`config.mk`:
```
export PLATFORM = ihp-sg13g2
export DESIGN_NAME = sram_address_manager
export DESIGN_NICKNAME = d
export VERILOG_FILES = /design/src/rtl/sram_addr_pkg.sv /design/src/rtl/rise_detect.sv /design/src/rtl/sram_address_manager.sv
export SDC_FILE = /design/constraint.sdc
export NUM_CORES = 1
export LEC_CHECK = 0
export BUFFER_PORTS_ARGS = -buffer_cell sg13g2_buf_2
export CAP_MARGIN = 40
export CORE_MARGIN = 18
export CORE_UTILIZATION = 59
export DETAILED_ROUTE_END_ITERATION = 10
export PLACE_DENSITY = 0.87
export REMOVE_ABC_BUFFERS = 1
export SETUP_SLACK_MARGIN = 0.2
export SLEW_MARGIN = 25
export SYNTH_ARGS = -nofsm -noshare
export SYNTH_HDL_FRONTEND = slang
export SYNTH_SLANG_ARGS = --single-unit
```
`constraint.sdc`:
```
create_clock -name CLK_48MHZ -period 3.4 [get_ports CLK_48MHZ]
set_input_delay 0.68 -clock CLK_48MHZ [delete_from_list [all_inputs] [get_ports CLK_48MHZ]]
set_output_delay 0.68 -clock CLK_48MHZ [all_outputs]
set_load 0.03 [all_outputs]
```
`src/rtl/sram_addr_pkg.sv`:
```
// rtl/sram_addr_pkg.sv - shared constants and pointer type for the SRAM circular-buffer address manager
package sram_addr_pkg;

  localparam int unsigned DEFAULT_ADDR_W = 18;
  // Pointer address field is sized for the widest supported build; unused upper bits stay zero.
  localparam int unsigned MAX_ADDR_W = 30;

  localparam int unsigned CAP_SINGLE_DEFAULT = 32'd1 << DEFAULT_ADDR_W;
  localparam int unsigned CAP_DUAL_DEFAULT   = 32'd1 << (DEFAULT_ADDR_W + 1);

  typedef struct packed {
    logic                  chip;
    logic [MAX_ADDR_W-1:0] address;
  } sram_ptr_t;

  function automatic int unsigned capacity_words(input int unsigned addr_w, input bit dual_chip);
    return dual_chip ? (32'd1 << (addr_w + 1)) : (32'd1 << addr_w);
  endfunction

endpackage

```
`src/rtl/rise_detect.sv`:
```
// rtl/rise_detect.sv - rising-edge detector: registered previous level, one-cycle pulse out
module rise_detect (
  input  logic CLK_48MHZ,
  input  logic RESET,
  input  logic level,
  output logic rise
);

  logic level_prev;

  // Clearing history on reset makes a level already high at release count as one edge.
  always_ff @(posedge CLK_48MHZ) begin
    if (RESET) begin
      level_prev <= 1'b0;
    end else begin
      level_prev <= level;
    end
  end

  assign rise = level & ~level_prev;

endmodule

```
`src/rtl/sram_address_manager.sv`:
```
// rtl/sram_address_manager.sv - SRAM circular-buffer read/write pointer and occupancy manager
// Define SRAM_DUAL_CHIP_EN for the two-chip build (pointer = {chip, address}).
module sram_address_manager
  import sram_addr_pkg::*;
#(
  parameter int unsigned ADDR_W    = DEFAULT_ADDR_W,
  parameter int unsigned AF_MARGIN = 16
) (
  input  logic              CLK_48MHZ,
  input  logic              RESET,
  input  logic              NEXT_WRITE,
  input  logic              NEXT_READ,
  input  logic              CLEAR,
  output logic [ADDR_W-1:0] WRITE_ADDRESS,
  output logic              WRITE_CHIP_SELECT,
  output logic [ADDR_W-1:0] READ_ADDRESS,
  output logic              READ_CHIP_SELECT,
  output logic [ADDR_W+1:0] WORD_COUNT,
  output logic              EMPTY,
  output logic              FULL,
  output logic              ALMOST_FULL,
  output logic              OVERFLOW
);

`ifdef SRAM_DUAL_CHIP_EN
  localparam bit DUAL = 1'b1;
`else
  localparam bit DUAL = 1'b0;
`endif

  localparam int unsigned CW        = ADDR_W + 2;
  localparam int unsigned CAP_WORDS = capacity_words(ADDR_W, DUAL);

  localparam logic [CW-1:0]         CAP       = CW'(CAP_WORDS);
  localparam logic [CW-1:0]         AF_LEVEL  = CW'(CAP_WORDS - AF_MARGIN);
  localparam logic [CW-1:0]         COUNT_ONE = CW'(1);
  localparam logic [MAX_ADDR_W-1:0] ADDR_MAX  = MAX_ADDR_W'((32'd1 << ADDR_W) - 32'd1);
  localparam logic [MAX_ADDR_W-1:0] ADDR_ONE  = MAX_ADDR_W'(1);

  sram_ptr_t     wr_ptr, wr_ptr_n;
  sram_ptr_t     rd_ptr, rd_ptr_n;
  logic [CW-1:0] count_q, count_n;
  logic          empty_q, full_q, af_q, ovf_q;
  logic          empty_n, full_n, af_n, ovf_n;
  logic          write_rise, read_rise;

  rise_detect u_write_rise (
    .CLK_48MHZ (CLK_48MHZ),
    .RESET     (RESET),
    .level     (NEXT_WRITE),
    .rise      (write_rise)
  );

  rise_detect u_read_rise (
    .CLK_48MHZ (CLK_48MHZ),
    .RESET     (RESET),
    .level     (NEXT_READ),
    .rise      (read_rise)
  );

  // Single-chip builds never toggle the chip bit, so it stays at its reset value of 0.
  function automatic sram_ptr_t ptr_inc(input sram_ptr_t p);
    sram_ptr_t n;
    n = p;
    if (p.address == ADDR_MAX) begin
      n.address = '0;
      n.chip    = DUAL ? ~p.chip : 1'b0;
    end else begin
      n.address = p.address + ADDR_ONE;
    end
    return n;
  endfunction

  always_comb begin
    wr_ptr_n = wr_ptr;
    rd_ptr_n = rd_ptr;
    count_n  = count_q;
    ovf_n    = ovf_q;

    if (CLEAR) begin
      wr_ptr_n = '0;
      rd_ptr_n = '0;
      count_n  = '0;
      ovf_n    = 1'b0;
    end else if (write_rise && full_q) begin
      // Overwrite the oldest word: the read pointer is dragged along.
      wr_ptr_n = ptr_inc(wr_ptr);
      rd_ptr_n = ptr_inc(rd_ptr);
      ovf_n    = 1'b1;
    end else if (write_rise && read_rise && !empty_q) begin
      wr_ptr_n = ptr_inc(wr_ptr);
      rd_ptr_n = ptr_inc(rd_ptr);
    end else if (write_rise) begin
      wr_ptr_n = ptr_inc(wr_ptr);
      count_n  = count_q + COUNT_ONE;
    end else if (read_rise && !empty_q) begin
      rd_ptr_n = ptr_inc(rd_ptr);
      count_n  = count_q - COUNT_ONE;
    end

    empty_n = (count_n == '0);
    full_n  = (count_n == CAP);
    af_n    = (count_n >= AF_LEVEL);
  end

  always_ff @(posedge CLK_48MHZ) begin
    if (RESET) begin
      wr_ptr  <= '0;
      rd_ptr  <= '0;
      count_q <= '0;
      empty_q <= 1'b1;
      full_q  <= 1'b0;
      af_q    <= 1'b0;
      ovf_q   <= 1'b0;
    end else begin
      wr_ptr  <= wr_ptr_n;
      rd_ptr  <= rd_ptr_n;
      count_q <= count_n;
      empty_q <= empty_n;
      full_q  <= full_n;
      af_q    <= af_n;
      ovf_q   <= ovf_n;
    end
  end

  assign WRITE_ADDRESS = wr_ptr.address[ADDR_W-1:0];
  assign READ_ADDRESS  = rd_ptr.address[ADDR_W-1:0];
  assign WORD_COUNT    = count_q;
  assign EMPTY         = empty_q;
  assign FULL          = full_q;
  assign ALMOST_FULL   = af_q;
  assign OVERFLOW      = ovf_q;

`ifdef SRAM_DUAL_CHIP_EN
  assign WRITE_CHIP_SELECT = wr_ptr.chip;
  assign READ_CHIP_SELECT  = rd_ptr.chip;
`else
  assign WRITE_CHIP_SELECT = 1'b0;
  assign READ_CHIP_SELECT  = 1'b0;
`endif

endmodule

```
`ihp-sg13g2_excerpts/config.mk`:
```
# Excerpt of ihp-sg13g2/config.mk
# The design's config.mk overrides what is set with ?=.
export DONT_USE_CELLS += \
sg13g2_lgcp_1 \
sg13g2_sighold \
sg13g2_slgcp_1 \
sg13g2_dfrbp_2
export MIN_ROUTING_LAYER    ?= Metal2
export MAX_ROUTING_LAYER    ?= Metal5
```
`ihp-sg13g2_excerpts/tech.lef`:
```
# Excerpt of ihp-sg13g2/lef/sg13g2_tech.lef
LAYER Metal1
  TYPE ROUTING ;
  DIRECTION HORIZONTAL ;
  PITCH 0.42 ;
  WIDTH 0.16 ;
END Metal1
LAYER Metal2
  TYPE ROUTING ;
  DIRECTION VERTICAL ;
  PITCH 0.48 ;
  WIDTH 0.20 ;
END Metal2
LAYER Metal3
  TYPE ROUTING ;
  DIRECTION HORIZONTAL ;
  PITCH 0.42 ;
  WIDTH 0.20 ;
END Metal3
LAYER Metal4
  TYPE ROUTING ;
  DIRECTION VERTICAL ;
  PITCH 0.48 ;
  WIDTH 0.20 ;
END Metal4
LAYER Metal5
  TYPE ROUTING ;
  DIRECTION HORIZONTAL ;
  PITCH 0.42 ;
  WIDTH 0.20 ;
END Metal5
# Excerpt of ihp-sg13g2/lef/sg13g2_stdcell.lef
SITE CoreSite
  CLASS CORE ;
  SIZE 0.48 BY 3.78 ;
END CoreSite
```
`ihp-sg13g2_excerpts/setRC.tcl`:
```
# Excerpt of ihp-sg13g2/setRC.tcl
# Resistance in kohm and capacitance in pF, per um of wire. Final timing uses extracted values instead.
set_layer_rc -layer Metal2 -resistance 2.53519E-03 -capacitance 1.69121E-04
set_layer_rc -layer Metal3 -resistance 1.54329E-03 -capacitance 1.82832E-04
set_layer_rc -layer Metal4 -resistance 6.31424E-04 -capacitance 1.66454E-04
set_layer_rc -layer Metal5 -resistance 6.84051E-04 -capacitance 8.57431E-05
set_wire_rc -signal -resistance 2.07259E-03 -capacitance 1.73072E-04
set_wire_rc -clock -resistance 2.48603E-03 -capacitance 1.44812E-04
```
`ihp-sg13g2_excerpts/cells.lib`:
```
/* An excerpt, not the whole library; the values are those that the flow read. It holds, for a
   selection of cell families, the type with the most instances after synthesis of the first run.
   Some cells of the worst setup path after layout of the first run are included. Some of that
   path's arcs have their delay table, with only the index points near the path's slews and loads.
   Of an arc's conditions, only those that set its delay on the path are kept. Everything else is
   left out. */
/* ihp-sg13g2/lib/sg13g2_stdcell_typ_1p20V_25C.lib */
library (sg13g2_stdcell_typ_1p20V_25C) {
  delay_model : table_lookup;
  capacitive_load_unit (1,pf);
  leakage_power_unit : "1pW";
  time_unit : "1ns";
  voltage_unit : "1V";
  input_threshold_pct_fall : 50;
  input_threshold_pct_rise : 50;
  nom_temperature : 25;
  nom_voltage : 1.2;
  output_threshold_pct_fall : 50;
  output_threshold_pct_rise : 50;
  slew_lower_threshold_pct_fall : 20;
  slew_lower_threshold_pct_rise : 20;
  slew_upper_threshold_pct_fall : 80;
  slew_upper_threshold_pct_rise : 80;
  operating_conditions (sg13g2_stdcell_typ_1p20V_25C) {
    process : 1;
    temperature : 25;
    voltage : 1.2;
  }
  lu_table_template (TIMING_DELAY_7x7ds1) {
    variable_1 : input_net_transition;
    variable_2 : total_output_net_capacitance;
  }
  cell (sg13g2_a22oi_1) {
    area : 10.8486;
    pin (Y) {
      direction : "output";
      function : "!((A1*A2)+(B1*B2))";
      timing () {
        related_pin : "A2";
        timing_sense : negative_unate;
        timing_type : combinational;
        when : "(A1 * B1)";
        cell_fall (TIMING_DELAY_7x7ds1) {
          index_1 ("0.174, 0.3294");
          index_2 ("0.001, 0.0234, 0.039");
          values ( \
            "0.0991092, 0.213344, 0.280313", \
            "0.128457, 0.267354, 0.341973" \
          );
        }
      }
    }
    pin (A1) {
      direction : "input";
      capacitance : 0.00310361;
    }
    pin (A2) {
      direction : "input";
      capacitance : 0.00309569;
    }
    pin (B1) {
      direction : "input";
      capacitance : 0.00303787;
    }
    pin (B2) {
      direction : "input";
      capacitance : 0.00301539;
    }
  }
  cell (sg13g2_buf_2) {
    area : 9.072;
    pin (X) {
      direction : "output";
      function : "A";
      timing () {
        related_pin : "A";
        timing_sense : positive_unate;
        timing_type : combinational;
        cell_fall (TIMING_DELAY_7x7ds1) {
          index_1 ("0.0186, 0.0966");
          index_2 ("0.001, 0.0468");
          values ( \
            "0.0610477, 0.122568", \
            "0.0973287, 0.160149" \
          );
        }
      }
    }
    pin (A) {
      direction : "input";
      capacitance : 0.00261926;
    }
  }
  cell (sg13g2_dfrbpq_1) {
    area : 48.9888;
    cell_leakage_power : 510.516;
    pin (Q) {
      direction : "output";
      function : "IQ";
    }
    pin (CLK) {
      direction : "input";
      capacitance : 0.00276968;
    }
    pin (D) {
      direction : "input";
      capacitance : 0.00141962;
    }
    pin (RESET_B) {
      direction : "input";
      capacitance : 0.00508666;
    }
    ff (IQ,IQN) {
      clear : "RESET_B'";
      clocked_on : "CLK";
      next_state : "D";
    }
  }
  cell (sg13g2_inv_1) {
    area : 5.4432;
    cell_leakage_power : 63.0032;
    pin (Y) {
      direction : "output";
      function : "!(A)";
    }
    pin (A) {
      direction : "input";
      capacitance : 0.00286745;
    }
  }
  cell (sg13g2_nand2_1) {
    area : 7.2576;
    cell_leakage_power : 81.2456;
    pin (Y) {
      direction : "output";
      function : "!(A*B)";
    }
    pin (A) {
      direction : "input";
      capacitance : 0.00288593;
    }
    pin (B) {
      direction : "input";
      capacitance : 0.00297812;
    }
  }
  cell (sg13g2_nand4_1) {
    area : 10.8864;
    pin (Y) {
      direction : "output";
      function : "!(A*B*C*D)";
      timing () {
        related_pin : "D";
        timing_sense : negative_unate;
        timing_type : combinational;
        cell_fall (TIMING_DELAY_7x7ds1) {
          index_1 ("0.0186, 0.0966");
          index_2 ("0.001, 0.0234");
          values ( \
            "0.0829563, 0.26089", \
            "0.108794, 0.289985" \
          );
        }
      }
    }
    pin (A) {
      direction : "input";
      capacitance : 0.00287103;
    }
    pin (B) {
      direction : "input";
      capacitance : 0.00301034;
    }
    pin (C) {
      direction : "input";
      capacitance : 0.00302907;
    }
    pin (D) {
      direction : "input";
      capacitance : 0.00299934;
    }
  }
  cell (sg13g2_nor2_1) {
    area : 7.2576;
    cell_leakage_power : 82.9235;
    pin (Y) {
      direction : "output";
      function : "!(A+B)";
    }
    pin (A) {
      direction : "input";
      capacitance : 0.00304068;
    }
    pin (B) {
      direction : "input";
      capacitance : 0.00291906;
    }
  }
  cell (sg13g2_nor4_2) {
    area : 21.7728;
    pin (Y) {
      direction : "output";
      function : "!(A+B+C+D)";
      timing () {
        related_pin : "A";
        timing_sense : negative_unate;
        timing_type : combinational;
        cell_rise (TIMING_DELAY_7x7ds1) {
          index_1 ("0.0966, 0.174");
          index_2 ("0.001, 0.0468");
          values ( \
            "0.13666, 0.41212", \
            "0.153314, 0.431654" \
          );
        }
      }
    }
    pin (A) {
      direction : "input";
      capacitance : 0.00575888;
    }
    pin (B) {
      direction : "input";
      capacitance : 0.00571716;
    }
    pin (C) {
      direction : "input";
      capacitance : 0.00567206;
    }
    pin (D) {
      direction : "input";
      capacitance : 0.00553397;
    }
  }
  cell (sg13g2_xor2_1) {
    area : 14.5152;
    cell_leakage_power : 184.817;
    pin (X) {
      direction : "output";
      function : "(A^B)";
      timing () {
        related_pin : "B";
        timing_sense : non_unate;
        timing_type : combinational;
        cell_rise (TIMING_DELAY_7x7ds1) {
          index_1 ("0.0186, 0.0966, 0.174");
          index_2 ("0.001, 0.0234");
          values ( \
            "0.0503842, 0.183117", \
            "0.0767082, 0.215298", \
            "0.0917659, 0.242442" \
          );
        }
      }
    }
    pin (A) {
      direction : "input";
      capacitance : 0.00574527;
    }
    pin (B) {
      direction : "input";
      capacitance : 0.00513561;
    }
  }
}
```
== After elaboration in Yosys (flattened, before gate mapping) ==
Index checks and enable logic that the tools add are counted.
Storage, ports and cells
  ROM bits: 0
  register bits: 88
  memories kept: 0
  output and inout port bits: 62
  latch bits: 0
  memory bits (writable): 0
Cells by class
  equal/unequal tests: 4
  add/subtract/negate cells: 4
  multipliers: 0
  magnitude comparators: 1
  divide/modulo/power cells: 0
  bitwise gates (word level): 4
  reduce and logical (&&, ||, !) cells: 10
  multiplexer cells: 16
  shift-type cells: 0
Operator list (number)
  $mux 31: 7
  $mux 20: 5
  $add 30x1->30 const B: 2
  $eq 30x18->1 const B: 2
  $mux 30: 2
  $add 20x1->20 const B: 1
  $eq 20x19->1 const B: 1
  $ge 20x18->1 const B: 1
  $logic_not 20->1: 1
  $sub 20x1->20 const B: 1
  $reduce_bool 3->1: 2
  $logic_and 1x1->1: 4
  $ne 3x1->1 const B: 1
  $and 1x1->1: 2
  $mux 1: 2
  $not 1->1: 2
  $reduce_and 2->1: 1
  $reduce_or 2->1: 1
  $logic_not 1->1: 1

== Depth between registers and ports, before layout ==
Gate-level depths: netlist of the first run.
  word-level depth: 9
  mapped depth: 10

== By module ==
A second synthesis of the first run with hierarchy kept.
Unflattened totals
  cells, all modules: 400
  area, all modules: 6497.1 µm²
Modules (own cells, without submodules)
  sram_address_manager: times used 1, area an instance 6333.8 µm², cells an instance 392
  rise_detect: times used 2, area an instance 81.6 µm², cells an instance 4

== Worst setup path after synthesis of the first run ==
Ideal clock, no wire load.
  kind: input to register
  start point: input port NEXT_WRITE
  end point: register full_q (netlist: FULL)
  stages on the path: 8
  setup slack: 1448 ps
  data arrival time: 1817 ps
  library setup time: 135 ps
  path through: nor2b_2 nand3b_1 nor4_1 a21oi_1 xor2_1 and3_1 nand4_1 nor4_2
On the way
  cells in the longest elaborated chain, start to end: 7
Ends and longest elaborated chain
  start, declared: RTL line sram_address_manager.sv:11  | input logic NEXT_WRITE,
  $and 1x1->1 *: RTL line rise_detect.sv:20  | assign rise = level & ~level_prev;
  $logic_and 1x1->1 (2 in series): RTL line sram_address_manager.sv:90  | end else if (write_rise && read_rise && !empty_q) begin
  $mux 20: RTL line sram_address_manager.sv:90
  $mux 20 *: RTL line sram_address_manager.sv:85  | end else if (write_rise && full_q) begin
  $mux 20 *: RTL line sram_address_manager.sv:80  | if (CLEAR) begin
  $eq 20x19->1 *: RTL line sram_address_manager.sv:102  | full_n = (count_n == CAP);
  end signal, assigned: RTL line sram_address_manager.sv:120  | full_q <= full_n;
  end, declared: RTL line sram_address_manager.sv:43  | logic empty_q, full_q, af_q, ovf_q;
Every way passes the cells marked *; elsewhere a longest branch is shown, timed or not.
A chain may end at the register's enable or synchronous reset.

== Worst setup path in the final report of the first run ==
Same ends and word-level chain as after synthesis.

== Cells and area after synthesis of the first run, for the excerpt's cell types ==
Instances and area
  nor2_1: number 72, total area 522.5 µm²
  dfrbpq_1: number 62, total area 3037.3 µm²
  xor2_1: number 28, total area 406.4 µm²
  nand2_1: number 24, total area 174.2 µm²
  nand4_1: number 16, total area 174.2 µm²
  inv_1: number 13, total area 70.8 µm²
  a22oi_1: number 6, total area 65.1 µm²
  nor4_2: number 3, total area 65.3 µm²
  buf_2: number 2, total area 18.1 µm²
  other types (28): number 166, total area 1879.7 µm²
  total: number 392, total area 6413.7 µm²

== Worst setup path after layout of the first run, arc by arc ==
Loads are pin plus wire capacitance. Wire resistance can move a delay away from a plain table lookup.
Launch
  kind: input to register
  input arrival: 0.6800 ns
Arcs
  buf_2: arc A -> X, transitions fall -> fall, wire delay to the input 0.0001 ns, input slew 0.0001 ns, fanout 4, load capacitance 0.0154 pF, arc delay 0.0716 ns, arrival at the output 0.7517 ns
  nand2b_1: arc B -> Y, transitions fall -> rise, wire delay to the input 0.0002 ns, input slew 0.0350 ns, fanout 2, load capacitance 0.0117 pF, arc delay 0.0641 ns, arrival at the output 0.8160 ns
  nand4_1: arc B -> Y, transitions rise -> fall, wire delay to the input 0.0001 ns, input slew 0.0619 ns, fanout 6, load capacitance 0.0256 pF, arc delay 0.2842 ns, arrival at the output 1.1004 ns
  buf_1: arc A -> X, transitions fall -> fall, wire delay to the input 0.0004 ns, input slew 0.3032 ns, fanout 6, load capacitance 0.0303 pF, arc delay 0.2046 ns, arrival at the output 1.3054 ns
  nor4_2: arc C -> Y, transitions fall -> rise, wire delay to the input 0.0004 ns, input slew 0.1022 ns, fanout 5, load capacitance 0.0214 pF, arc delay 0.2402 ns, arrival at the output 1.5460 ns
  a22oi_1: arc A2 -> Y, transitions rise -> fall, wire delay to the input 0.0002 ns, input slew 0.2403 ns, fanout 1, load capacitance 0.0057 pF, arc delay 0.1379 ns, arrival at the output 1.6841 ns
  xor2_1: arc B -> X, transitions fall -> rise, wire delay to the input 0.0000 ns, input slew 0.0919 ns, fanout 3, load capacitance 0.0136 pF, arc delay 0.1527 ns, arrival at the output 1.8368 ns
  and3_1: arc A -> X, transitions rise -> rise, wire delay to the input 0.0001 ns, input slew 0.1390 ns, fanout 1, load capacitance 0.0040 pF, arc delay 0.1445 ns, arrival at the output 1.9815 ns
  nand4_1: arc D -> Y, transitions rise -> fall, wire delay to the input 0.0000 ns, input slew 0.0379 ns, fanout 2, load capacitance 0.0125 pF, arc delay 0.1813 ns, arrival at the output 2.1628 ns
  nor4_2: arc A -> Y, transitions fall -> rise, wire delay to the input 0.0001 ns, input slew 0.1721 ns, fanout 1, load capacitance 0.0028 pF, arc delay 0.1639 ns, arrival at the output 2.3269 ns
At the end point
  data arrival time: 2.3269 ns
  required time: 3.5960 ns
  setup slack: 1.2691 ns

==> metrics.json, run 1 <==
{
  "synth-seq-cells": 62,
  "failed_checks": "fanout limit",
  "critical_path_arrival_ns": 2.33,
  "effective_utilization_at_floorplan_pct": 60.6,
  "drt_drc_violations_left": 0,
  "core-area_um2": 10600,
  "netlist-cell-type-count": 37,
  "seq_area_um2": 3040,
  "route.vias.total": 3076,
  "nNetsFinal": 542,
  "post_synth_xor_area_fraction_pct": 12.2,
  "tightest_slew_ns": 0.359,
  "layout-drive-gt1-share_pct": 17.3,
  "post_dp_cell_area_um2": 7410,
  "required_time_of_the_critical_path_ns": 3.60,
  "ys.warnings.count": 1,
  "routed_via_density": 5.73,
  "endpoint_kind": "register",
  "setup_viol_count_final": 0,
  "cts_max_level": 4,
  "grt_use_total_pct": 8.92,
  "rsz0062_at_grt": "no",
  "p_per_area_nw_per_um2": 213,
  "tritoncts": "done",
  "finalWeightedCongestion": 0.484,
  "multiInputGateArea_um2": 3150,
  "timing.max_slew.rel_slack_pct": 85.7,
  "final.setup.tns_ns": 0,
  "post_cts_setup_buffer_count": 0,
  "design.portCount": 67,
  "first_global_vias": 3159,
  "clock_tree.root_cell": "buf_4",
  "cts.clk_slew.worst_paths_ns": 0.03,
  "synth_sequential_area_ratio_pct": 47.4,
  "tritoncts_num_sinks": 62,
  "number_of_pins_exceeding_their_max_slew_limit_in_the_final_report": 0,
  "status": "finished with violations",
  "main_combinational_cell_family_by_area_after_synthesis": "simple AND/OR/NAND/NOR gates",
  "rrSetupSlack_ns": 1.34,
  "critical_path.startpoint_type": "input port",
  "grt_overflow": 0,
  "detail_route.iter0.violations": 249,
  "max_cap_viols": 0,
  "routed.top_layer": "Metal5",
  "first_pass_grt_wire_length_um": 19700,
  "postCtsHoldBufs": 0,
  "cts-resized-gates": 0,
  "num_cts_buffers": 17,
  "tapcell.inserted": 0,
  "fill_cells": 490,
  "routed-wl-metal4_um": 691,
  "routed_wl_um": 12200,
  "postLayoutCellArea_um2": 7810,
  "antennaDiodeCount": 0,
  "fin_worst_skew_ns": 0.00834,
  "area_growth_syn_to_layout_pct": 21.8,
  "finalCriticalPeriod_ns": 2.13,
  "timing.critical_path.fanout_max": 6,
  "placement.io_buffers": 64,
  "share_of_synthesized_cell_area_in_and_or_nand_and_nor_gates_pct": 30.0,
  "yosys-mux-area-fraction_pct": 2.04,
  "dp.final_hpwl_um": 9150,
  "compound_cell_area_share_of_the_yosys_netlist_pct": 4.83,
  "wl_metal3_um": 4810,
  "floorplan.die.height_um": 140,
  "worstSkewPairLatency_ns": 0.33,
  "hold_class": "register to register",
  "final-hold-violation-count": 0,
  "total_leakage_power_nw": 210,
  "route.detailed.wl_per_inst_um": 22.8,
  "setup_cp_type": "input port to register",
  "post-route-period-util_pct": 62.7,
  "fanout_violations": 1,
  "fmax_mhz": 469,
  "area_of_the_die_um2": 19700,
  "syn-cell-area_um2": 6410,
  "metal2Wirelength_um": 6700,
  "maximum_number_of_pins_on_one_net_before_global_route_repair": 17,
  "drt_pre_antenna_iters": 4,
  "final_antenna_net_count": 0,
  "clock_tree.buffer_depth": 2,
  "synthesis.area_per_instance_um2": 16.4,
  "antenna_found_initial": 0,
  "std_cell_rows": 27,
  "synthCells": 392,
  "die-width_um": 140,
  "max-vdd-ir-drop_mv": 4.01
}
where the power goes:
| part | internal, W | switching, W |
|---|---|---|
| Combinational | 0.0000329 | 0.0000620 |
| Clock | 0.000356 | 0.000208 |
| Sequential | 0.000997 | 0.00000751 |
| Total | 0.00139 | 0.000278 |
placed cells by master (no fill, tap or decap), types with 2 or more instances in the layout:
cell,instances
nor2_1,72
buf_2,64
dfrbpq_1,62
tiehi,62
xor2_1,28
xnor2_1,26
nand2_1,24
nor3_1,19
nand4_1,16
buf_8,16
inv_1,15
buf_1,15
nand3_1,14
o21ai_1,12
and2_1,11
and3_1,10
a21oi_1,9
nor4_1,7
or2_1,6
and4_1,6
a22oi_1,6
nand2b_1,5
mux2_1,5
nor3_2,4
nor4_2,3
nor2b_1,3
nand3b_1,2
or3_1,2
mux2_2,2
a221oi_1,2
a21o_1,2
tielo,2
cell families after synthesis:
| family | after synthesis |
|---|---|
| compound gates | 31 |
| xor+xnor | 54 |
| buf+inv | 28 |
| flops | 62 |
| mux | 7 |
| other cells | 2 |
| simple gates | 208 |
per-layer routing:
metal   vias to the layer above  global-route usage, %
Metal5                        -                      0
Metal4                        6                  0.524
Metal3                      116                   12.5
Metal2                     1334                   24.1
Metal1                     1620                      -
Yosys cell counts:
| master | number | area, um2 |
|---|---|---|
| nor4_2 | 3 | 65.3 |
| nand3_1 | 14 | 127 |
| a221oi_1 | 2 | 29.0 |
| nand2b_1 | 5 | 45.4 |
| or4_2 | 1 | 16.3 |
| a21oi_1 | 9 | 81.6 |
| mux2_1 | 5 | 90.7 |
| buf_8 | 1 | 23.6 |
| buf_1 | 10 | 72.6 |
| nand2_1 | 24 | 174 |
| nand4_1 | 16 | 174 |
| buf_2 | 2 | 18.1 |
| tielo | 1 | 7.26 |
| and4_1 | 6 | 87.1 |
| nor3_2 | 4 | 65.3 |
| tiehi | 1 | 7.26 |
| a21o_1 | 2 | 25.4 |
| dfrbpq_1 | 62 | 3040 |
| o21ai_1 | 12 | 109 |
| mux2_2 | 2 | 39.9 |
| nor3_1 | 19 | 172 |
| or4_1 | 1 | 14.5 |
| nand3b_1 | 2 | 25.4 |
| buf_4 | 2 | 29.0 |
| or3_1 | 2 | 25.4 |
| nor2_2 | 1 | 10.9 |
| and3_1 | 10 | 127 |
| inv_1 | 13 | 70.8 |
| nor2b_1 | 3 | 27.2 |
| xnor2_1 | 26 | 377 |
| nor2_1 | 72 | 523 |
| nor4_1 | 7 | 76.2 |
| a22oi_1 | 6 | 65.1 |
| and2_1 | 11 | 99.8 |
| xor2_1 | 28 | 406 |
| or2_1 | 6 | 54.4 |
| nor2b_2 | 1 | 12.7 |
final timing paths:
path                               startpoint  endpoint  cells past startpoint
worst max register to register  WORD_COUNT[0]      FULL                      9
worst min register to register       OVERFLOW  OVERFLOW                      2
worst max-delay path               NEXT_WRITE      FULL                     10
worst min-delay path                 OVERFLOW  OVERFLOW                      2
sequential cells by signal, indices dropped and copies added, names as in the netlist:
signal / cells
u_write_rise.level_prev: 1
EMPTY: 1
WORD_COUNT: 20
FULL: 1
WRITE_ADDRESS: 18
OVERFLOW: 1
u_read_rise.level_prev: 1
READ_ADDRESS: 18
ALMOST_FULL: 1
cell type report:
class,instances,area share (%)
clock inverters,2,0.139
tie cells,64,5.95
clock buffers,17,5.02
flip-flops and latches,62,38.9
inverters,13,0.906
multi-input cells,300,40.3
repair buffers,79,8.82
metrics by stage:
stage	std cells	worst slack (ns)	hold slack [ns]	utilization, %	total power (W)
2_1_floorplan	439	1.23	0.356	-	0.00108
3_3_place_gp	518	1.07	0.291	70.0	0.00110
3_5_place_dp	518	0.967	0.296	70.0	0.00111
4_1_cts	537	1.31	0.307	73.8	0.00167
5_1_grt	537	1.16	0.321	73.8	0.00172
6_report	537	1.27	0.302	73.8	0.00166
critical path, stage by stage:
cell and delay [ns]:
buf_2 0.07, nand2b_1 0.06, nand4_1 0.28, buf_1 0.20, nor4_2 0.24, a22oi_1 0.14
xor2_1 0.15, and3_1 0.14, nand4_1 0.18, nor4_2 0.16
No activity file was read; power rests on OpenSTA's default activity.
==> run 2, diff against run 1 <==
--- a/config.mk
+++ b/config.mk
@@ -5,12 +5,13 @@
 export SDC_FILE = /design/constraint.sdc
 export NUM_CORES = 1
 export LEC_CHECK = 0
+export ABC_AREA = 1
 export BUFFER_PORTS_ARGS = -buffer_cell sg13g2_buf_2
 export CAP_MARGIN = 40
 export CORE_MARGIN = 18
-export CORE_UTILIZATION = 59
+export CORE_UTILIZATION = 50
 export DETAILED_ROUTE_END_ITERATION = 10
-export PLACE_DENSITY = 0.87
+export PLACE_DENSITY = 0.78
 export REMOVE_ABC_BUFFERS = 1
 export SETUP_SLACK_MARGIN = 0.2
 export SLEW_MARGIN = 25
==> constraint.sdc (replaced) <==
create_clock -name CLK_48MHZ -period 1.8 [get_ports CLK_48MHZ]
set_input_delay 0.36 -clock CLK_48MHZ [delete_from_list [all_inputs] [get_ports CLK_48MHZ]]
set_output_delay 0.36 -clock CLK_48MHZ [all_outputs]
set_load 0.03 [all_outputs]
==> run 2 against run 1 <==
The run ends with fanout limit, setup timing unresolved. Synthesized cell count increased by 23%. Sequential power grew 91%. Synthesized area increased by 1.7%. Flip-flop and latch count is the same. Combinational power rose to 4.4 times the previous value. Final area grew 33%. Power increased by 110%. Critical endpoint is now EMPTY. Largest cell class unchanged. Highest routed layer unchanged.
==> metrics.json, run 2 <==
{
  "postLayoutCellArea_um2": 10400,
  "tightest_slew_ns": 0.280,
  "synth_sequential_area_ratio_pct": 46.6,
  "final_antenna_net_count": 0,
  "timing.critical_path.fanout_max": 3,
  "antennaDiodeCount": 0,
  "area_growth_syn_to_layout_pct": 59.9,
  "core-area_um2": 12500,
  "number_of_pins_exceeding_their_max_slew_limit_in_the_final_report": 0,
  "p_per_area_nw_per_um2": 331,
  "finalWeightedCongestion": 0.491,
  "fanout_violations": 1,
  "drt_drc_violations_left": 0,
  "cts_max_level": 4,
  "worst_path_dominant_cell_family": "simple AND/OR/NAND/NOR gates",
  "grt_overflow": 0,
  "std_cell_rows": 29,
  "num_cts_buffers": 17,
  "clock_tree.buffer_depth": 2,
  "synth_ff_type": "dfrbpq_1",
  "post-route-worst-setup-slack_ns": -0.469,
  "largest_register_ffs": 20,
  "setup_viol_count_final": 27,
  "crit_path_cell_trace": "buf_2 -> nand2_2 -> nor2_2 -> nand4_1 -> nor3_1 -> buf_2 -> nand3_1 -> buf_1 -> nand2_1 -> nand2_1 -> nor2_1 -> nor3_2 -> nor2_1 -> nand4_1 -> nor2_2 -> nor2b_2 -> nand2_1 -> nand2_1",
  "setup_cp_type": "register to register",
  "metal2Wirelength_um": 10900,
  "routed_via_density": 6.04,
  "netlist-cell-type-count": 29,
  "dp.final_hpwl_um": 10700,
  "status": "finished with violations",
  "first_global_vias": 4269,
  "synth-seq-cells": 62,
  "wl_metal3_um": 7970,
  "fin_hold_ws_ns": 0.217,
  "routed_wl_um": 23500,
  "post_dp_cell_area_um2": 8270,
  "tapcell.inserted": 0,
  "fin_worst_skew_ns": 0.00516,
  "synth_common_cells": "nand2_1 (83), nor2_1 (80), dfrbpq_1 (62), inv_1 (47), nor3_1 (45)",
  "maximum_number_of_pins_on_one_net_before_global_route_repair": 17,
  "yosys.cell_count.top_type": "nand2_1",
  "post-synth-top-area-fraction_pct": 46.6,
  "die-width_um": 150,
  "critical_path_arrival_ns": 2.48,
  "finish.cell_count_without_fillers": 863,
  "failed_checks": "fanout limit, setup timing",
  "dpl.cell_count": 705,
  "clock_tree.root_cell": "buf_4",
  "grt_use_total_pct": 11.2,
  "rsz0062_at_grt": "yes",
  "route.vias.total": 5216,
  "ys.warnings.count": 1,
  "first_pass_grt_wire_length_um": 27800,
  "final_core_util_pct": 83.6,
  "placement.io_buffers": 64,
  "final_cell_mix": "buf_1 (191), buf_2 (111), tiehi (62), dfrbpq_1 (58), nor2_1 (58)",
  "nNetsFinal": 868,
  "tritoncts_num_sinks": 62,
  "antenna_found_initial": 0,
  "cts.clk_slew.worst_paths_ns": 0.03,
  "effective_utilization_at_floorplan_pct": 52.3,
  "required_time_of_the_critical_path_ns": 2.01,
  "floorplan.die.height_um": 150,
  "endpoint_kind": "register",
  "cp_num_buf_inv": 3,
  "drt_pre_antenna_iters": 5,
  "routed-wl-metal4_um": 4620,
  "synth.area.top_cells": "dfrbpq_1 (47%), nand2_1 (9.2%), nor2_1 (8.9%), nor3_1 (6.3%), nand3_1 (5.3%)",
  "detail_route.iter0.violations": 495,
  "area_of_the_die_um2": 22600,
  "cell_mode_on_critical_path": "nand2_1",
  "design.portCount": 67,
  "hold_class": "input port to register",
  "synthCells": 481,
  "crit_path_top_delay_cell": "nand3_1",
  "synthesis.area_per_instance_um2": 13.6,
  "max_cap_viols": 0,
  "critical-path-max-stage-delay_ns": 0.20,
  "critical_path.startpoint_type": "register",
  "post-route-period-util_pct": 126,
  "total_leakage_power_nw": 223,
  "route.detailed.wl_per_inst_um": 27.3,
  "syn-cell-area_um2": 6520,
  "layout.cells.most_common": "buf_1",
  "max-vdd-ir-drop_mv": 4.12,
  "layout-drive-gt1-share_pct": 32.9,
  "worstSkewPairLatency_ns": 0.33,
  "final-hold-violation-count": 0,
  "post-place-ws_ns": -0.258,
  "fmax_mhz": 441,
  "netlist.top_cell.by_area": "dfrbpq_1",
  "tritoncts": "done",
  "timing.max_slew.rel_slack_pct": 88.8,
  "finalCriticalPeriod_ns": 2.27
}
==> run 2: cell count changes in the layout (fill, tap and decap cells not counted), moves of 14 or more <==
cell	before	now
inv_1	15	37
buf_1	15	191
xnor2_1	26	2
nor3_2	4	29
nand2_1	24	55
nor2_1	72	58
nor2_2	1	28
nand3_1	14	38
nand2_2	0	43
xor2_1	28	1
buf_2	64	111
nor2b_2	1	18
==> run 2: cell families after synthesis <==
family / count (synthesis) / share of synthesized area (%)
XOR/XNOR: 3 / 0.668
other: 2 / 0.223
AND/OR/NAND/NOR: 327 / 43.5
AO/OA/AOI/OAI: 21 / 2.95
flip-flops: 62 / 46.6
buffers and inverters: 66 / 6.12
==> run 2: path summary, 6_finish.rpt <==
kind | end | cells after the start | from | slack (ns)
max reg2reg | EMPTY | 18 | WORD_COUNT[2] | -0.47
min | u_read_rise.level_prev | 2 | NEXT_READ | 0.22
max | EMPTY | 18 | WORD_COUNT[2] | -0.47
min reg2reg | OVERFLOW | 2 | OVERFLOW | 0.31
==> run 2: final cells by class <==
class | count | area, um2
Tie cell | 64 | 464
Clock inverter | 2 | 10.9
Timing Repair Buffer | 315 | 2700
Fill cell | 406 | 2040
Inverter | 52 | 328
Clock buffer | 17 | 392
Sequential cell | 62 | 3040
Multi-Input combinational cell | 351 | 3490
==> run 2: stage by stage <==
step	TNS, ns	total power (W)
final	-4.74	0.00345
after global routing	-8.23	0.00355
after CTS	-0.178	0.00332
after detailed placement	-2.59	0.00222
after global placement	-1.80	0.00221
after floorplan	-2.38	0.00210
==> run 2: report_power, final <==
part | total [W] | switching, W | internal, W
combinational | 0.000420 | 0.000267 | 0.000153
clock | 0.00112 | 0.000445 | 0.000673
sequential | 0.00191 | 0.0000173 | 0.00190
total | 0.00345 | 0.000730 | 0.00272
==> run 2: what timing repair did <==
| action | CTS | global route |
|---|---|---|
| setup buffers | 116 | 23 |
| pin swaps | 36 | 44 |
| hold buffers | 0 | 0 |
| gates resized for setup | 54 | 115 |
| endpoints found under the setup margin | 18 | 40 |
| cloned | 0 | 0 |
==> run 2: metal layers <==
layer	track usage, %	vias to the layer above	share of wire (%)
Metal5	0	-	0.094
Metal3	14.3	561	34
Metal2	30.2	2347	46
Metal4	2.40	8	20
Metal1	-	2300	-
==> run 3, diff against run 2 <==
--- a/config.mk
+++ b/config.mk
@@ -7,11 +7,11 @@
 export LEC_CHECK = 0
 export ABC_AREA = 1
 export BUFFER_PORTS_ARGS = -buffer_cell sg13g2_buf_2
-export CAP_MARGIN = 40
 export CORE_MARGIN = 18
-export CORE_UTILIZATION = 50
+export CORE_UTILIZATION = 59
 export DETAILED_ROUTE_END_ITERATION = 10
-export PLACE_DENSITY = 0.78
+export GPL_TIMING_DRIVEN = 0
+export PLACE_DENSITY = 0.86
 export REMOVE_ABC_BUFFERS = 1
 export SETUP_SLACK_MARGIN = 0.2
 export SLEW_MARGIN = 25
==> constraint.sdc (replaced) <==
create_clock -name CLK_48MHZ -period 2.7 [get_ports CLK_48MHZ]
set_input_delay 0.54 -clock CLK_48MHZ [delete_from_list [all_inputs] [get_ports CLK_48MHZ]]
set_output_delay 0.54 -clock CLK_48MHZ [all_outputs]
set_load 0.03 [all_outputs]
==> run 3 against run 2 <==
The flow finishes with violations (fanout limit). Sequential share of layout area rose by 8.7 points. Non-clock buffer count fell by 232. Combinational power fell by 58%. Register-to-register slack improved by 1.0 ns. Setup slack improved by 0.91 ns. Global-route usage fell by 1.8 points. Sequential power fell by 33%. Wire length fell by 44%. Clock power fell by 37%. First-iteration DRC count fell by 38%. Final cell count fell by 27%. Critical path depth rose by 7. Critical path type is now input port to register. Critical endpoint is now WRITE_ADDRESS[15].
==> metrics.json, run 3 (same netlist as run 2, synthesis figures left out) <==
{
  "status": "finished with violations",
  "failed_checks": "fanout limit",
  "crit_path_top_delay_cell": "buf_4",
  "fmax_mhz": 442,
  "hold-path-cell-count": 2,
  "final_core_util_pct": 75.1,
  "finalCriticalPeriod_ns": 2.26,
  "area_growth_syn_to_layout_pct": 23.1,
  "fanout_violations": 1,
  "dpl.cell_count": 611,
  "tritoncts_num_sinks": 62,
  "grt_overflow": 0,
  "max_cap_viols": 0,
  "total_leakage_power_nw": 211,
  "p_per_area_nw_per_um2": 269,
  "dp.final_hpwl_um": 10300,
  "post-route-worst-setup-slack_ns": 0.438,
  "endpoint_kind": "register",
  "route.detailed.wl_per_inst_um": 20.8,
  "first_pass_grt_wire_length_um": 21000,
  "finish.cell_count_without_fillers": 631,
  "largest_register_ffs": 20,
  "drt_pre_antenna_iters": 5,
  "routed_via_density": 5.45,
  "tritoncts": "done",
  "critical-path-max-stage-delay_ns": 0.14,
  "cts_max_level": 4,
  "antenna_found_initial": 0,
  "seq_power_share_pct": 59.0,
  "post-route-period-util_pct": 83.8,
  "p_comb_share_pct": 8.1,
  "std_cell_rows": 27,
  "critical_path.startpoint_type": "input port",
  "reg2reg_depth": 23,
  "final-hold-violation-count": 0,
  "routed_wl_um": 13100,
  "worstHoldStart": "OVERFLOW",
  "layout-drive-gt1-share_pct": 20.3,
  "cts.clk_slew.worst_paths_ns": 0.03,
  "rsz0062_at_grt": "no",
  "tightest_slew_ns": 0.218,
  "detail_route.iter0.violations": 306,
  "switching_power_w": 0.000392,
  "fin_worst_skew_ns": 0.00596,
  "timing.critical_path.fanout_max": 8,
  "core-area_um2": 10700,
  "post-place-ws_ns": -0.408,
  "route.vias.total": 3442,
  "fin_hold_ws_ns": 0.310,
  "power.share.switching_pct": 18.1,
  "design.portCount": 67,
  "cell_internal_pwr_w": 0.00177,
  "grt_use_total_pct": 9.41,
  "hold_class": "register to register",
  "setup_viol_count_final": 0,
  "final_cell_mix": "nand2_1 (83), nor2_1 (79), buf_2 (64), dfrbpq_1 (62), tiehi (62)",
  "hold_end": "OVERFLOW",
  "first_global_vias": 3408,
  "regToRegStartpoint": "u_write_rise.level_prev",
  "clock_tree.buffer_depth": 2,
  "num_cts_buffers": 17,
  "final.setup.tns_ns": 0,
  "critical_path_arrival_ns": 2.46,
  "worstSkewPairLatency_ns": 0.33,
  "number_of_pins_exceeding_their_max_slew_limit_in_the_final_report": 0,
  "antennaDiodeCount": 0,
  "floorplan.die.height_um": 141,
  "cp_num_buf_inv": 7,
  "required_time_of_the_critical_path_ns": 2.90,
  "drt_drc_violations_left": 0,
  "nNetsFinal": 636,
  "rrSetupSlack_ns": 0.55,
  "tapcell.inserted": 0,
  "worst_path_dominant_cell_family": "simple AND/OR/NAND/NOR gates",
  "r2r-end": "WRITE_ADDRESS[15]",
  "timing.max_slew.rel_slack_pct": 91.3,
  "final_antenna_net_count": 0,
  "placement.io_buffers": 64,
  "finalWeightedCongestion": 0.510,
  "maximum_number_of_pins_on_one_net_before_global_route_repair": 17,
  "setup_cp_type": "input port to register",
  "worstSetupPathDepth": 25,
  "die-width_um": 141,
  "max-vdd-ir-drop_mv": 2.41,
  "area_of_the_die_um2": 19900,
  "clockPowerShare_pct": 32.9,
  "layout.cells.most_common": "nand2_1",
  "clock_tree.root_cell": "buf_4",
  "cell_mode_on_critical_path": "nor2b_2",
  "effective_utilization_at_floorplan_pct": 61.1
}
## run 3: metrics by stage
step,total power (W),area [um2]
finish,0.00216,8030
global route,0.00224,8030
CTS,0.00217,7990
detailed placement,0.00145,7580
global placement,0.00144,7450
floorplan,0.00140,6870
## run 3: repair_timing
| action | 4_1_cts | 5_1_grt |
|---|---|---|
| pin swaps | 0 | 1 |
| hold buffers | 0 | 0 |
| setup buffers | 0 | 1 |
| gates resized for setup | 4 | 5 |
| setup endpoints to repair | 3 | 4 |
## run 3: layout make-up
class / instances / area, um2
multi-input combinational: 351 / 3070
sequential: 62 / 3040
inverter: 52 / 298
clock inverter: 2 / 10.9
fill: 489 / 2650
tie: 64 / 464
clock buffer: 17 / 392
timing repair buffer: 83 / 749
## run 3: worst min-delay path, stage by stage, from the launching register on
cell and delay [ns]:
dfrbpq_1 0.18, inv_1 0.04, a21oi_1 0.05
## run 3: power by group through the flow
stage	clock (W)	sequential, W	combinational (W)
6_report	0.000711	0.00128	0.000175
5_1_grt	0.000764	0.00128	0.000196
4_1_cts	0.000727	0.00128	0.000168
3_5_place_dp	0	0.00129	0.000166
3_3_place_gp	0	0.00129	0.000155
2_1_floorplan	0	0.00130	0.000101
## run 3: worst max path at each step
stage / startpoint / to
final: NEXT_WRITE / WRITE_ADDRESS[15]
after global routing: NEXT_WRITE / WRITE_ADDRESS[15]
after CTS: NEXT_WRITE / FULL
after detailed placement: NEXT_WRITE / FULL
after global placement: NEXT_WRITE / FULL
after floorplan: NEXT_WRITE / WRITE_ADDRESS[16]
## run 3: routing by layer
layer,global-route usage (%),routed length (um),up-vias
Metal4,0.306,587,0
Metal2,24.5,7090,1504
Metal1,-,-,1840
Metal5,0,0,-
Metal3,14.1,5440,98
